[config.mk]
export PLATFORM = ihp-sg13g2
export DESIGN_NAME = pipeline_stage_elastic
export DESIGN_NICKNAME = d
export VERILOG_FILES = /design/src/rtl/pipe_pkg.sv /design/src/rtl/pipeline_stage_elastic_slot.sv /design/src/rtl/pipeline_stage_elastic.sv
export SDC_FILE = /design/constraint.sdc
export NUM_CORES = 1
export LEC_CHECK = 0
export BUFFER_PORTS_ARGS = -buffer_cell sg13g2_buf_2
export CORE_MARGIN = 20
export CORE_UTILIZATION = 57
export DETAILED_ROUTE_END_ITERATION = 10
export PLACE_DENSITY_LB_ADDON = 0.15
export SLEW_MARGIN = 20
export SYNTH_ARGS = -nofsm -noshare
export SYNTH_HDL_FRONTEND = slang
export SYNTH_SLANG_ARGS = --single-unit
[constraint.sdc]
create_clock -name clk -period 1.48 [get_ports clk]
set_input_delay 0.222 -clock clk [delete_from_list [all_inputs] [get_ports clk]]
set_output_delay 0.222 -clock clk [all_outputs]
set_load 0.01 [all_outputs]
[src/rtl/pipe_pkg.sv]
// Shared types and helpers for the elastic pipeline stage register.
// Defines the stage FSM encoding, the NOP control value and packed-word indexing.
package pipe_pkg;

  typedef enum logic [1:0] {
    EMPTY = 2'd0,
    ONE   = 2'd1,
    FULL  = 2'd2
  } stage_state_t;

  localparam logic [63:0] CTRL_NOP = '0;

  function automatic int unsigned word_lsb(input int unsigned k, input int unsigned w);
    return k * w;
  endfunction

endpackage

[src/rtl/pipeline_stage_elastic_slot.sv]
// Load-enabled payload register (pipe_slot); cleared to zero by reset.
// The stage uses two of these: the main slot that drives outputs and the skid slot.
module pipe_slot
  import pipe_pkg::*;
#(
  parameter int W = 8
) (
  input  logic         clk,
  input  logic         reset,
  input  logic         load,
  input  logic [W-1:0] d,
  output logic [W-1:0] q
);

  logic [W-1:0] payload_d;
  logic [W-1:0] payload_q;

  always_comb begin
    payload_d = load ? d : payload_q;
  end

  always_ff @(posedge clk) begin
    if (reset) payload_q <= '0;
    else       payload_q <= payload_d;
  end

  assign q = payload_q;

endmodule

[src/rtl/pipeline_stage_elastic.sv]
// Valid/ready pipeline stage register with two-entry skid storage, flush and NOP bubbles.
// Optional PIPE_STAGE_STATS_EN adds saturating stall_cycles / flush_count counters.
module pipeline_stage_elastic
  import pipe_pkg::*;
#(
  parameter int CTRL_W   = 12,
  parameter int DATA_W   = 32,
  parameter int NUM_DATA = 6,
  parameter int ADDR_W   = 5
) (
  input  logic                       clk,
  input  logic                       reset,
  input  logic                       flush,
  input  logic                       in_valid,
  output logic                       in_ready,
  input  logic [CTRL_W-1:0]          in_ctrl,
  input  logic [NUM_DATA*DATA_W-1:0] in_data,
  input  logic [ADDR_W-1:0]          in_rd_addr,
  output logic                       out_valid,
  input  logic                       out_ready,
  output logic [CTRL_W-1:0]          out_ctrl,
  output logic [NUM_DATA*DATA_W-1:0] out_data,
  output logic [ADDR_W-1:0]          out_rd_addr,
  output logic [1:0]                 occupancy
`ifdef PIPE_STAGE_STATS_EN
  ,
  output logic [31:0]                stall_cycles,
  output logic [31:0]                flush_count
`endif
);

  localparam int BUS_W  = NUM_DATA * DATA_W;
  localparam int SLOT_W = CTRL_W + BUS_W + ADDR_W;

  stage_state_t      state_q, state_d;
  logic              accept, drain;
  logic              load_main, load_skid;
  logic [SLOT_W-1:0] in_payload, main_d, main_q, skid_q;

  assign accept     = in_valid & in_ready;
  assign drain      = out_valid & out_ready;
  assign in_payload = {in_ctrl, in_data, in_rd_addr};

  pipe_slot #(.W(SLOT_W)) u_main (
    .clk(clk), .reset(reset), .load(load_main), .d(main_d), .q(main_q)
  );

  pipe_slot #(.W(SLOT_W)) u_skid (
    .clk(clk), .reset(reset), .load(load_skid), .d(in_payload), .q(skid_q)
  );

  always_ff @(posedge clk) begin
    if (reset) state_q <= EMPTY;
    else       state_q <= state_d;
  end

  // Main slot refills from the skid when draining FULL, otherwise from the input.
  always_comb begin
    state_d   = state_q;
    load_main = 1'b0;
    load_skid = 1'b0;
    main_d    = in_payload;
    case (state_q)
      EMPTY: begin
        if (accept) begin
          state_d   = ONE;
          load_main = 1'b1;
        end
      end
      ONE: begin
        if (accept && drain) begin
          load_main = 1'b1;
        end else if (accept) begin
          state_d   = FULL;
          load_skid = 1'b1;
        end else if (drain) begin
          state_d = EMPTY;
        end
      end
      FULL: begin
        if (drain) begin
          state_d   = ONE;
          load_main = 1'b1;
          main_d    = skid_q;
        end
      end
      default: state_d = EMPTY;
    endcase
    if (flush) begin
      state_d   = EMPTY;
      load_main = 1'b0;
      load_skid = 1'b0;
    end
  end

  // Ready depends only on registered state, so no ready chain forms across stages.
  always_comb begin
    in_ready  = !reset && (state_q != FULL);
    out_valid = (state_q != EMPTY);
    case (state_q)
      ONE:     occupancy = 2'd1;
      FULL:    occupancy = 2'd2;
      default: occupancy = 2'd0;
    endcase
  end

  assign out_ctrl    = out_valid ? main_q[SLOT_W-1 -: CTRL_W] : CTRL_NOP[CTRL_W-1:0];
  assign out_data    = out_valid ? main_q[ADDR_W +: BUS_W]    : '0;
  assign out_rd_addr = out_valid ? main_q[ADDR_W-1:0]         : '0;

`ifdef PIPE_STAGE_STATS_EN
  logic [31:0] stall_cycles_d, stall_cycles_q;
  logic [31:0] flush_count_d, flush_count_q;

  always_comb begin
    stall_cycles_d = stall_cycles_q;
    flush_count_d  = flush_count_q;
    if (out_valid && !out_ready && (stall_cycles_q != 32'hFFFF_FFFF))
      stall_cycles_d = stall_cycles_q + 32'd1;
    if (flush && (state_q != EMPTY) && (flush_count_q != 32'hFFFF_FFFF))
      flush_count_d = flush_count_q + 32'd1;
  end

  always_ff @(posedge clk) begin
    if (reset) begin
      stall_cycles_q <= '0;
      flush_count_q  <= '0;
    end else begin
      stall_cycles_q <= stall_cycles_d;
      flush_count_q  <= flush_count_d;
    end
  end

  assign stall_cycles = stall_cycles_q;
  assign flush_count  = flush_count_q;
`endif

endmodule
[ihp-sg13g2_excerpts/config.mk]
# Excerpt of ihp-sg13g2/config.mk
# A value set with ?= is a default, which the design's own settings replace.
export DONT_USE_CELLS += \
sg13g2_lgcp_1 \
sg13g2_sighold \
sg13g2_slgcp_1 \
sg13g2_dfrbp_2
export MIN_ROUTING_LAYER    ?= Metal2
export MAX_ROUTING_LAYER    ?= Metal5
[ihp-sg13g2_excerpts/tech.lef]
# Excerpt of ihp-sg13g2/lef/sg13g2_tech.lef
LAYER Metal2
  TYPE ROUTING ;
  DIRECTION VERTICAL ;
  PITCH 0.48 ;
  WIDTH 0.20 ;
END Metal2
LAYER Metal3
  TYPE ROUTING ;
  DIRECTION HORIZONTAL ;
  PITCH 0.42 ;
  WIDTH 0.20 ;
END Metal3
LAYER Metal4
  TYPE ROUTING ;
  DIRECTION VERTICAL ;
  PITCH 0.48 ;
  WIDTH 0.20 ;
END Metal4
LAYER Metal5
  TYPE ROUTING ;
  DIRECTION HORIZONTAL ;
  PITCH 0.42 ;
  WIDTH 0.20 ;
END Metal5
# Excerpt of ihp-sg13g2/lef/sg13g2_stdcell.lef
SITE CoreSite
  CLASS CORE ;
  SIZE 0.48 BY 3.78 ;
END CoreSite
[ihp-sg13g2_excerpts/setRC.tcl]
# Excerpt of ihp-sg13g2/setRC.tcl
# kohm/um and pF/um, for estimates until the routed wires are extracted.
set_layer_rc -layer Metal2 -resistance 2.53519E-03 -capacitance 1.69121E-04
set_layer_rc -layer Metal3 -resistance 1.54329E-03 -capacitance 1.82832E-04
set_layer_rc -layer Metal4 -resistance 6.31424E-04 -capacitance 1.66454E-04
set_layer_rc -layer Metal5 -resistance 6.84051E-04 -capacitance 8.57431E-05
set_wire_rc -signal -resistance 2.07259E-03 -capacitance 1.73072E-04
set_wire_rc -clock -resistance 2.48603E-03 -capacitance 1.44812E-04
[ihp-sg13g2_excerpts/cells.lib]
/* Parts of the Liberty data used for synthesis and timing (excerpt, values as in the source).
   Cells: for some kinds of gate, the type with the most instances after synthesis. Some cells of
   the worst setup path after synthesis are included. Delay tables are given for some arcs of that
   path, cut to the rows and columns near its slews and loads. Other cells, attributes and tables
   are omitted. */
/* ihp-sg13g2/lib/sg13g2_stdcell_typ_1p20V_25C.lib */
library (sg13g2_stdcell_typ_1p20V_25C) {
  delay_model : table_lookup;
  capacitive_load_unit (1,pf);
  leakage_power_unit : "1pW";
  time_unit : "1ns";
  voltage_unit : "1V";
  nom_temperature : 25;
  nom_voltage : 1.2;
  operating_conditions (sg13g2_stdcell_typ_1p20V_25C) {
    process : 1;
    temperature : 25;
    voltage : 1.2;
  }
  lu_table_template (TIMING_DELAY_7x7ds1) {
    variable_1 : input_net_transition;
    variable_2 : total_output_net_capacitance;
  }
  cell (sg13g2_a21oi_2) {
    area : 14.5152;
    pin (Y) {
      direction : "output";
      function : "!((A1*A2)+B1)";
      timing () {
        related_pin : "A1";
        timing_sense : negative_unate;
        timing_type : combinational;
        cell_rise (TIMING_DELAY_7x7ds1) {
          index_1 ("0.0186, 0.0966");
          index_2 ("0.001, 0.0468");
          values ( \
            "0.0426892, 0.17852", \
            "0.0672979, 0.210893" \
          );
        }
      }
    }
    pin (A1) {
      direction : "input";
      capacitance : 0.00581304;
    }
    pin (A2) {
      direction : "input";
      capacitance : 0.00608028;
    }
    pin (B1) {
      direction : "input";
      capacitance : 0.00564011;
    }
  }
  cell (sg13g2_and2_1) {
    area : 9.072;
    cell_leakage_power : 137.61;
    pin (X) {
      direction : "output";
      function : "(A*B)";
    }
    pin (A) {
      direction : "input";
      capacitance : 0.00254256;
    }
    pin (B) {
      direction : "input";
      capacitance : 0.00253612;
    }
  }
  cell (sg13g2_buf_4) {
    area : 14.5152;
    pin (X) {
      direction : "output";
      function : "A";
      timing () {
        related_pin : "A";
        timing_sense : positive_unate;
        timing_type : combinational;
        cell_rise (TIMING_DELAY_7x7ds1) {
          index_1 ("0.0186, 0.0966");
          index_2 ("0.001, 0.0936");
          values ( \
            "0.0708627, 0.146472", \
            "0.112562, 0.189354" \
          );
        }
      }
    }
    pin (A) {
      direction : "input";
      capacitance : 0.00370215;
    }
  }
  cell (sg13g2_buf_8) {
    area : 23.5872;
    pin (X) {
      direction : "output";
      function : "A";
      timing () {
        related_pin : "A";
        timing_sense : positive_unate;
        timing_type : combinational;
        cell_rise (TIMING_DELAY_7x7ds1) {
          index_1 ("0.0966, 0.174, 0.3294");
          index_2 ("0.001, 0.1872");
          values ( \
            "0.0936785, 0.167695", \
            "0.118276, 0.194256", \
            "0.153844, 0.234287" \
          );
        }
      }
    }
    pin (A) {
      direction : "input";
      capacitance : 0.00856578;
    }
  }
  cell (sg13g2_dfrbpq_1) {
    area : 48.9888;
    cell_leakage_power : 510.516;
    pin (Q) {
      direction : "output";
      function : "IQ";
    }
    pin (CLK) {
      direction : "input";
      capacitance : 0.00276968;
    }
    pin (D) {
      direction : "input";
      capacitance : 0.00141962;
    }
    pin (RESET_B) {
      direction : "input";
      capacitance : 0.00508666;
    }
    ff (IQ,IQN) {
      clear : "RESET_B'";
      clocked_on : "CLK";
      next_state : "D";
    }
  }
  cell (sg13g2_nand2_1) {
    area : 7.2576;
    cell_leakage_power : 81.2456;
    pin (Y) {
      direction : "output";
      function : "!(A*B)";
      timing () {
        related_pin : "B";
        timing_sense : negative_unate;
        timing_type : combinational;
        cell_fall (TIMING_DELAY_7x7ds1) {
          index_1 ("0.0186, 0.0966, 0.174");
          index_2 ("0.001, 0.0234");
          values ( \
            "0.0350609, 0.128175", \
            "0.0596944, 0.16506", \
            "0.0739712, 0.196359" \
          );
        }
      }
    }
    pin (A) {
      direction : "input";
      capacitance : 0.00288593;
    }
    pin (B) {
      direction : "input";
      capacitance : 0.00297812;
    }
  }
  cell (sg13g2_nand3b_1) {
    area : 12.7008;
    pin (Y) {
      direction : "output";
      function : "!(!A_N*B*C)";
      timing () {
        related_pin : "C";
        timing_sense : negative_unate;
        timing_type : combinational;
        cell_fall (TIMING_DELAY_7x7ds1) {
          index_1 ("0.0186, 0.0966");
          index_2 ("0.001, 0.0234, 0.039");
          values ( \
            "0.0602347, 0.196311, 0.289526", \
            "0.0852217, 0.226951, 0.320666" \
          );
        }
      }
    }
    pin (A_N) {
      direction : "input";
      capacitance : 0.00222256;
    }
    pin (B) {
      direction : "input";
      capacitance : 0.00297309;
    }
    pin (C) {
      direction : "input";
      capacitance : 0.00298984;
    }
  }
  cell (sg13g2_nor4_2) {
    area : 21.7728;
    pin (Y) {
      direction : "output";
      function : "!(A+B+C+D)";
      timing () {
        related_pin : "D";
        timing_sense : negative_unate;
        timing_type : combinational;
        cell_rise (TIMING_DELAY_7x7ds1) {
          index_1 ("0.0186, 0.0966, 0.174");
          index_2 ("0.001, 0.0468");
          values ( \
            "0.0622659, 0.339914", \
            "0.0865372, 0.365531", \
            "0.10441, 0.392836" \
          );
        }
      }
    }
    pin (A) {
      direction : "input";
      capacitance : 0.00575888;
    }
    pin (B) {
      direction : "input";
      capacitance : 0.00571716;
    }
    pin (C) {
      direction : "input";
      capacitance : 0.00567206;
    }
    pin (D) {
      direction : "input";
      capacitance : 0.00553397;
    }
  }
}
[After elaboration in Yosys (flattened, before gate mapping)]
Index checks and enable logic that the tools add are counted.
Storage, ports and cells
  output and inout port bits: 213
  register bits after elaboration: 420
Cells by class
  reductions and logical operators: 7
  eq/ne operators: 7
  multiplexer cells: 20
  bitwise logic cells: 2
Operators by type and width (number)
  2-to-1 mux 209 bit: 2
  2-to-1 mux 192 bit: 1
  2-to-1 mux 12 bit: 1
  2-to-1 mux 2 bit: 5
  != test 2 bit (second input constant): 4
  2-to-1 mux 1 bit: 7
  one-hot mux 2 bit (3 select lines): 1
  2-to-1 mux 5 bit: 1
  one-hot mux 2 bit (2 select lines): 1
  AND reduction 4 bit: 1
  != test 3 bit (second input constant): 1
  one-hot mux 1 bit (3 select lines): 1
  bitwise AND 1 bit: 2
  == test 2 x 1 -> 1 bit (second input constant): 1
  == test 2 bit (second input constant): 1
  logical AND 1 bit: 2
  logical NOT 2 bit: 1
  nonzero test 2 bit: 1
  OR reduction 2 bit: 1
  logical NOT 1 bit: 1

[Longest topological paths before layout]
  depth in word-level cells: 7
  gate-level depth with buffers: 10

[By module]
Synthesis repeated with hierarchy kept, for this count alone.
Second synthesis, totals
  cell total of the unflattened synthesis: 2303
  area, all modules: 42935.9 µm²
By module, submodules not included
  pipe_slot: area an instance 17879.1 µm², times used 2, cells each 907
  pipeline_stage_elastic: area an instance 7177.7 µm², times used 1, cells each 489

[Worst setup path after synthesis]
No wires, ideal clock.
  path type: input to register
  start: input in_valid
  end: register u_skid.payload_q[204] (netlist: u_skid.q[204])
  slack: 302 ps
  cell stages on the path: 9
  buffers on the path: 5
  data arrival time: 1054 ps
  cells stage by stage: buf_4 > nand3b_1 > buf_2 > nor4_2 > buf_8 > buf_16 > buf_16 > nand2_1 > a21oi_2
On the way
  word-level cells in the longest chain between the ends: 5
Ends and longest elaborated chain
  from (decl): line pipeline_stage_elastic.sv:14  | input logic in_valid,
  bitwise AND 1 bit *: line pipeline_stage_elastic.sv:40  | assign accept = in_valid & in_ready;
  2-to-1 mux 1 bit or logical AND 1 bit (tied branches): line pipeline_stage_elastic.sv:73, pipeline_stage_elastic.sv:71
  2-to-1 mux 1 bit *: line pipeline_stage_elastic.sv:71  | if (accept && drain) begin
  2-to-1 mux 1 bit *: line pipeline_stage_elastic.sv:63  | case (state_q)
  2-to-1 mux 1 bit *: line pipeline_stage_elastic.sv:89  | if (flush) begin
  to (signal assigned): line pipeline_stage_elastic_slot.sv:24  | else payload_q <= payload_d;
  to (decl): line pipeline_stage_elastic_slot.sv:16  | logic [W-1:0] payload_q;
Every way passes the cells marked *; elsewhere a longest branch is shown, timed or not.
A chain may end at the register's enable or synchronous reset.

[Worst setup path after layout]
  start: register state_q[0]
  end: output occupancy[1]
On the way
  word-level cells in the longest chain between the ends: 2
Ends and longest elaborated chain
  from (decl): line pipeline_stage_elastic.sv:35  | stage_state_t state_q, state_d;
  from (signal assigned): line pipeline_stage_elastic.sv:54  | else state_q <= state_d;
  == test 2 bit or == test 2 x 1 -> 1 bit (tied branches): line pipeline_stage_elastic.sv:100  | case (state_q)
  one-hot mux 2 bit (2 select lines) *: line pipeline_stage_elastic.sv:100
  to (decl): line pipeline_stage_elastic.sv:24  | output logic [1:0] occupancy
Marks and branches as above.

[Use of the excerpt's cells after synthesis]
Instances and area
  dfrbpq_1: number 420, area of all instances 20575.3 µm²
  and2_1: number 419, area of all instances 3801.2 µm²
  nand2_1: number 417, area of all instances 3026.4 µm²
  buf_8: number 41, area of all instances 967.1 µm²
  buf_4: number 31, area of all instances 450.0 µm²
  nor4_2: number 1, area of all instances 21.8 µm²
  a21oi_2: number 1, area of all instances 14.5 µm²
  nand3b_1: number 1, area of all instances 12.7 µm²
  types not in the excerpt (19): number 1051, area of all instances 10586.3 µm²
  total: number 2382, area of all instances 39455.3 µm²

[Worst setup path after synthesis, arc by arc]
No wires, ideal clock.
Start of the path
  path type: input to register
  input arrival: 0.2220 ns
Arcs
  buf_4: pins A->X, edges rise->rise, slew at the input 0.0000 ns, output load 0.0156 pF, cell delay 0.0728 ns, arrival at the output 0.2948 ns
  nand3b_1: pins C->Y, edges rise->fall, slew at the input 0.0323 ns, output load 0.0026 pF, cell delay 0.0743 ns, arrival at the output 0.3690 ns
  buf_2: pins A->X, edges fall->fall, slew at the input 0.0531 ns, output load 0.0101 pF, cell delay 0.0894 ns, arrival at the output 0.4585 ns
  nor4_2: pins D->Y, edges fall->rise, slew at the input 0.0300 ns, output load 0.0174 pF, cell delay 0.1654 ns, arrival at the output 0.6239 ns
  buf_8: pins A->X, edges rise->rise, slew at the input 0.2059 ns, output load 0.0957 pF, cell delay 0.1647 ns, arrival at the output 0.7886 ns
  buf_16: pins A->X, edges rise->rise, slew at the input 0.0660 ns, output load 0.0452 pF, cell delay 0.0877 ns, arrival at the output 0.8763 ns
  buf_16: pins A->X, edges rise->rise, slew at the input 0.0273 ns, output load 0.0395 pF, cell delay 0.0678 ns, arrival at the output 0.9441 ns
  nand2_1: pins B->Y, edges rise->fall, slew at the input 0.0242 ns, output load 0.0059 pF, cell delay 0.0572 ns, arrival at the output 1.0014 ns
  a21oi_2: pins A1->Y, edges fall->rise, slew at the input 0.0454 ns, output load 0.0014 pF, cell delay 0.0524 ns, arrival at the output 1.0537 ns
End of the path
  data arrival time: 1.0537 ns
  required time: 1.3556 ns
  slack: 0.3019 ns

==> impl_results.md <==
* Die Ht at 303.1 um
* Rel. slew slack at 91.58%
* DP HPWL at 76590 um
* R2R depth at 7
* Routed via count at 20430
* Mapped Cells at 2382
* Synth Register Bits at 420
* Worst slack at placement at -0.07933 ns
* Seq. cell area at 20580 sq um
* Number of global-route vias before repair at 20620
* Tapcells at 0
* Total Wirelength at 94490 um
* Worst Skew at 0.007917 ns
* Ys Warns at 1
* CTS sink count at 420
* Die width at 303.1 um
* First-pass DRT Iterations at 5
* GRT Total Usage at 12.99%
* CP Max Fanout at 8
* Clock power frac at 34.5%
* Post-route ant nets at 0
* Post-synth top area share at 52.15%
* Worst Slack Setup Final at 0.07952 ns
* Post-synth top cells: 420 x dfrbpq_1, 419 x and2_1, 417 x nand2_1, 212 x nor2_1, 210 x a22oi_1
* Final Hold Vio Count at 0
* Antenna violations before repair at 0
* Startpoint Class: flip-flop
* VDD IR-drop max at 30350 uV
* Layout Nets at 3688
* Setup TNS at 0 ns
* Synthesized area at 39460 sq um
* Status: finished, final reports clean
* Core area at 67490 sq um
* Seq/Total Area, Yosys at 52.15%
* RSZ-0062 raised after global routing: yes
* Synth area leaders: dfrbpq_1 52%, and2_1 9.6%, a221oi_1 7.7%, nand2_1 7.7%, a22oi_1 5.8%
* Multi-input combinational cell area at 15790 sq um
* Max-fanout violation count at 0
* Placer Congestion at 0.5904
* Slew Viols, Final at 0
* Drt wl/cell at 27.18 um
* First-pass GRT wire length at 144200 um
* CTS H-tree depth at 3
* Clk slew on worst S/H paths at 0.03 ns
* Site Rows at 68
* Hold-fix buffers, CTS at 0
* Critical Path Sink Type: primary output
* Class of the tightest hold or removal check: in -> reg
* Worst endpoint required time at 1.26 ns
* Number of distinct library cells after synthesis at 27
* Crit path DAT at 1.18 ns
* ANT cells at 0
* Ys flop type: dfrbpq_1
* Actual slew at the worst max-slew pin at 0.2110 ns
* Initial Util at 58.47%
* Vias per inst at 5.876
* Fillers at 3009
* Max clock buf depth at 3
* Switch share at 16.11%
* Starting DRT DRC Count at 1548
* Drt drc at 0
* Share of layout cells above drive strength 1 at 18.04%
* P_int at 22310 uW
* Leak at 1.401 uW
* Inst Count DP at 3404
* MaxCap Viol Count at 0
* Clock buffer count from CTS at 62
* IO buf count at 426
* Largest net degree at the start of global routing at 9
* Overall power at 26600 uW
* Comb pwr share at 5.6%
* Final Cycle Share at 94.63%
* Count leader, synth: dfrbpq_1
* Total die area at 91880 sq um
* Post-layout min period at 1.400 ns
* Gr ovfl total at 0
* Synthesized area per cell at 16.57 sq um
* Final Core Density at 74.59%
* Top Ports at 427
* Pwr per Cell Area at 528.4 nW/um^2
* Synth-to-Final Area Change at 27.56%
* Worst-Skew Late Latency at 0.35 ns
* Setup Viol. Count Final at 0
* Sequential share of power at 59.8%
* Layout Cells excl Fill at 3476
* Fmax at 714.0 MHz
* Setup CP Type: reg -> out
* Hold Path Depth at 3
* Sw Pwr at 4285 uW
* Synth area leader: dfrbpq_1
* Root buf cell: buf_8
* CTS tree: built
[final cells by class]
| cell class | instances | share of cell area, % |
|---|---|---|
| multi-input cells | 1693 | 31.38 |
| inverters | 4 | 0.06127 |
| tie cells | 420 | 6.055 |
| flip-flops and latches | 420 | 40.88 |
| clock buffers | 65 | 5.468 |
| clock inverters | 1 | 0.02163 |
| repair buffers | 873 | 16.14 |
[critical path, cell delays in order, from the launching register on]
cell and delay (ns):
dfrbpq_2 0.20, nand2b_2 0.14, inv_4 0.07, buf_8 0.09
buf_4 0.11, buf_4 0.12, buf_2 0.09
[worst paths after layout]
| path | to | slack [ns] | startpoint |
|---|---|---|---|
| min reg2reg | u_skid.q[94] | 0.30 | u_skid.q[94] |
| max | occupancy[1] | 0.08 | state_q[0] |
| max reg2reg | u_skid.q[111] | 0.10 | state_q[1] |
| min | u_skid.q[43] | 0.05 | in_data[38] |
[stage by stage]
stage	cell area [sq um]	hold WS, ns
after floorplan	42500	0.2763
final	50340	0.05070
after global routing	50340	0.01190
after global placement	47080	0.2851
after CTS	50090	0.01951
after detailed placement	47090	0.2889
[cell families (layout without fill, tap and decap cells)]
family	after synthesis	in the layout	share of synthesized area, %
AOI/OAI and AO/OA	630	630	18.33
buffers and inverters	268	943	7.845
other	1	420	0.01839
muxes	1	1	0.04599
DFF	420	420	52.15
and+or+nand+nor	1062	1062	21.61
[registers in the layout (all words and copies together), names as in the netlist]
register	count
u_main.q	209
u_skid.q	209
state_q	2
[per-layer routing]
metal,share of wire [%],vias to the layer above,GRT usage (%),wire length [um]
Metal5,0.016,-,0,15
Metal3,43,728,20.11,40690
Metal2,52,9251,32.70,49340
Metal4,4.7,4,0.5032,4444
Metal1,-,10440,-,-
[cell usage in the layout (no fill, tap or decap)]
cell,count
a21oi_1,208
mux2_1,1
a221oi_1,209
tiehi,420
nand3b_1,1
nor2_2,1
o21ai_1,2
inv_4,2
nor2_1,212
inv_2,2
and2_1,419
buf_4,26
nand2b_1,2
buf_16,58
inv_1,1
nand2_1,416
nand2_2,5
a21oi_2,1
buf_1,326
or4_1,1
nand4_1,1
nor4_1,1
buf_8,49
dfrbpq_1,418
a22oi_1,210
nand2b_2,1
nor4_2,1
buf_2,479
nor3_1,1
dfrbpq_2,2
[what timing repair did]
action,in CTS,in global routing
pin swaps,1,1
setup buffers,3,3
endpoints found under the setup margin,197,183
gates resized for setup,50,27
[power groups by stage]
| stage | clock network [uW] | registers (uW) | logic, uW |
|---|---|---|---|
| after floorplan | 0 | 16000 | 801 |
| after global placement | 0 | 16000 | 1360 |
| after detailed placement | 0 | 16000 | 1380 |
| after CTS | 9210 | 15900 | 1430 |
| after global routing | 9570 | 15900 | 1650 |
| final | 9190 | 15900 | 1500 |
Note: power is estimated with default switching activity, not from simulation.
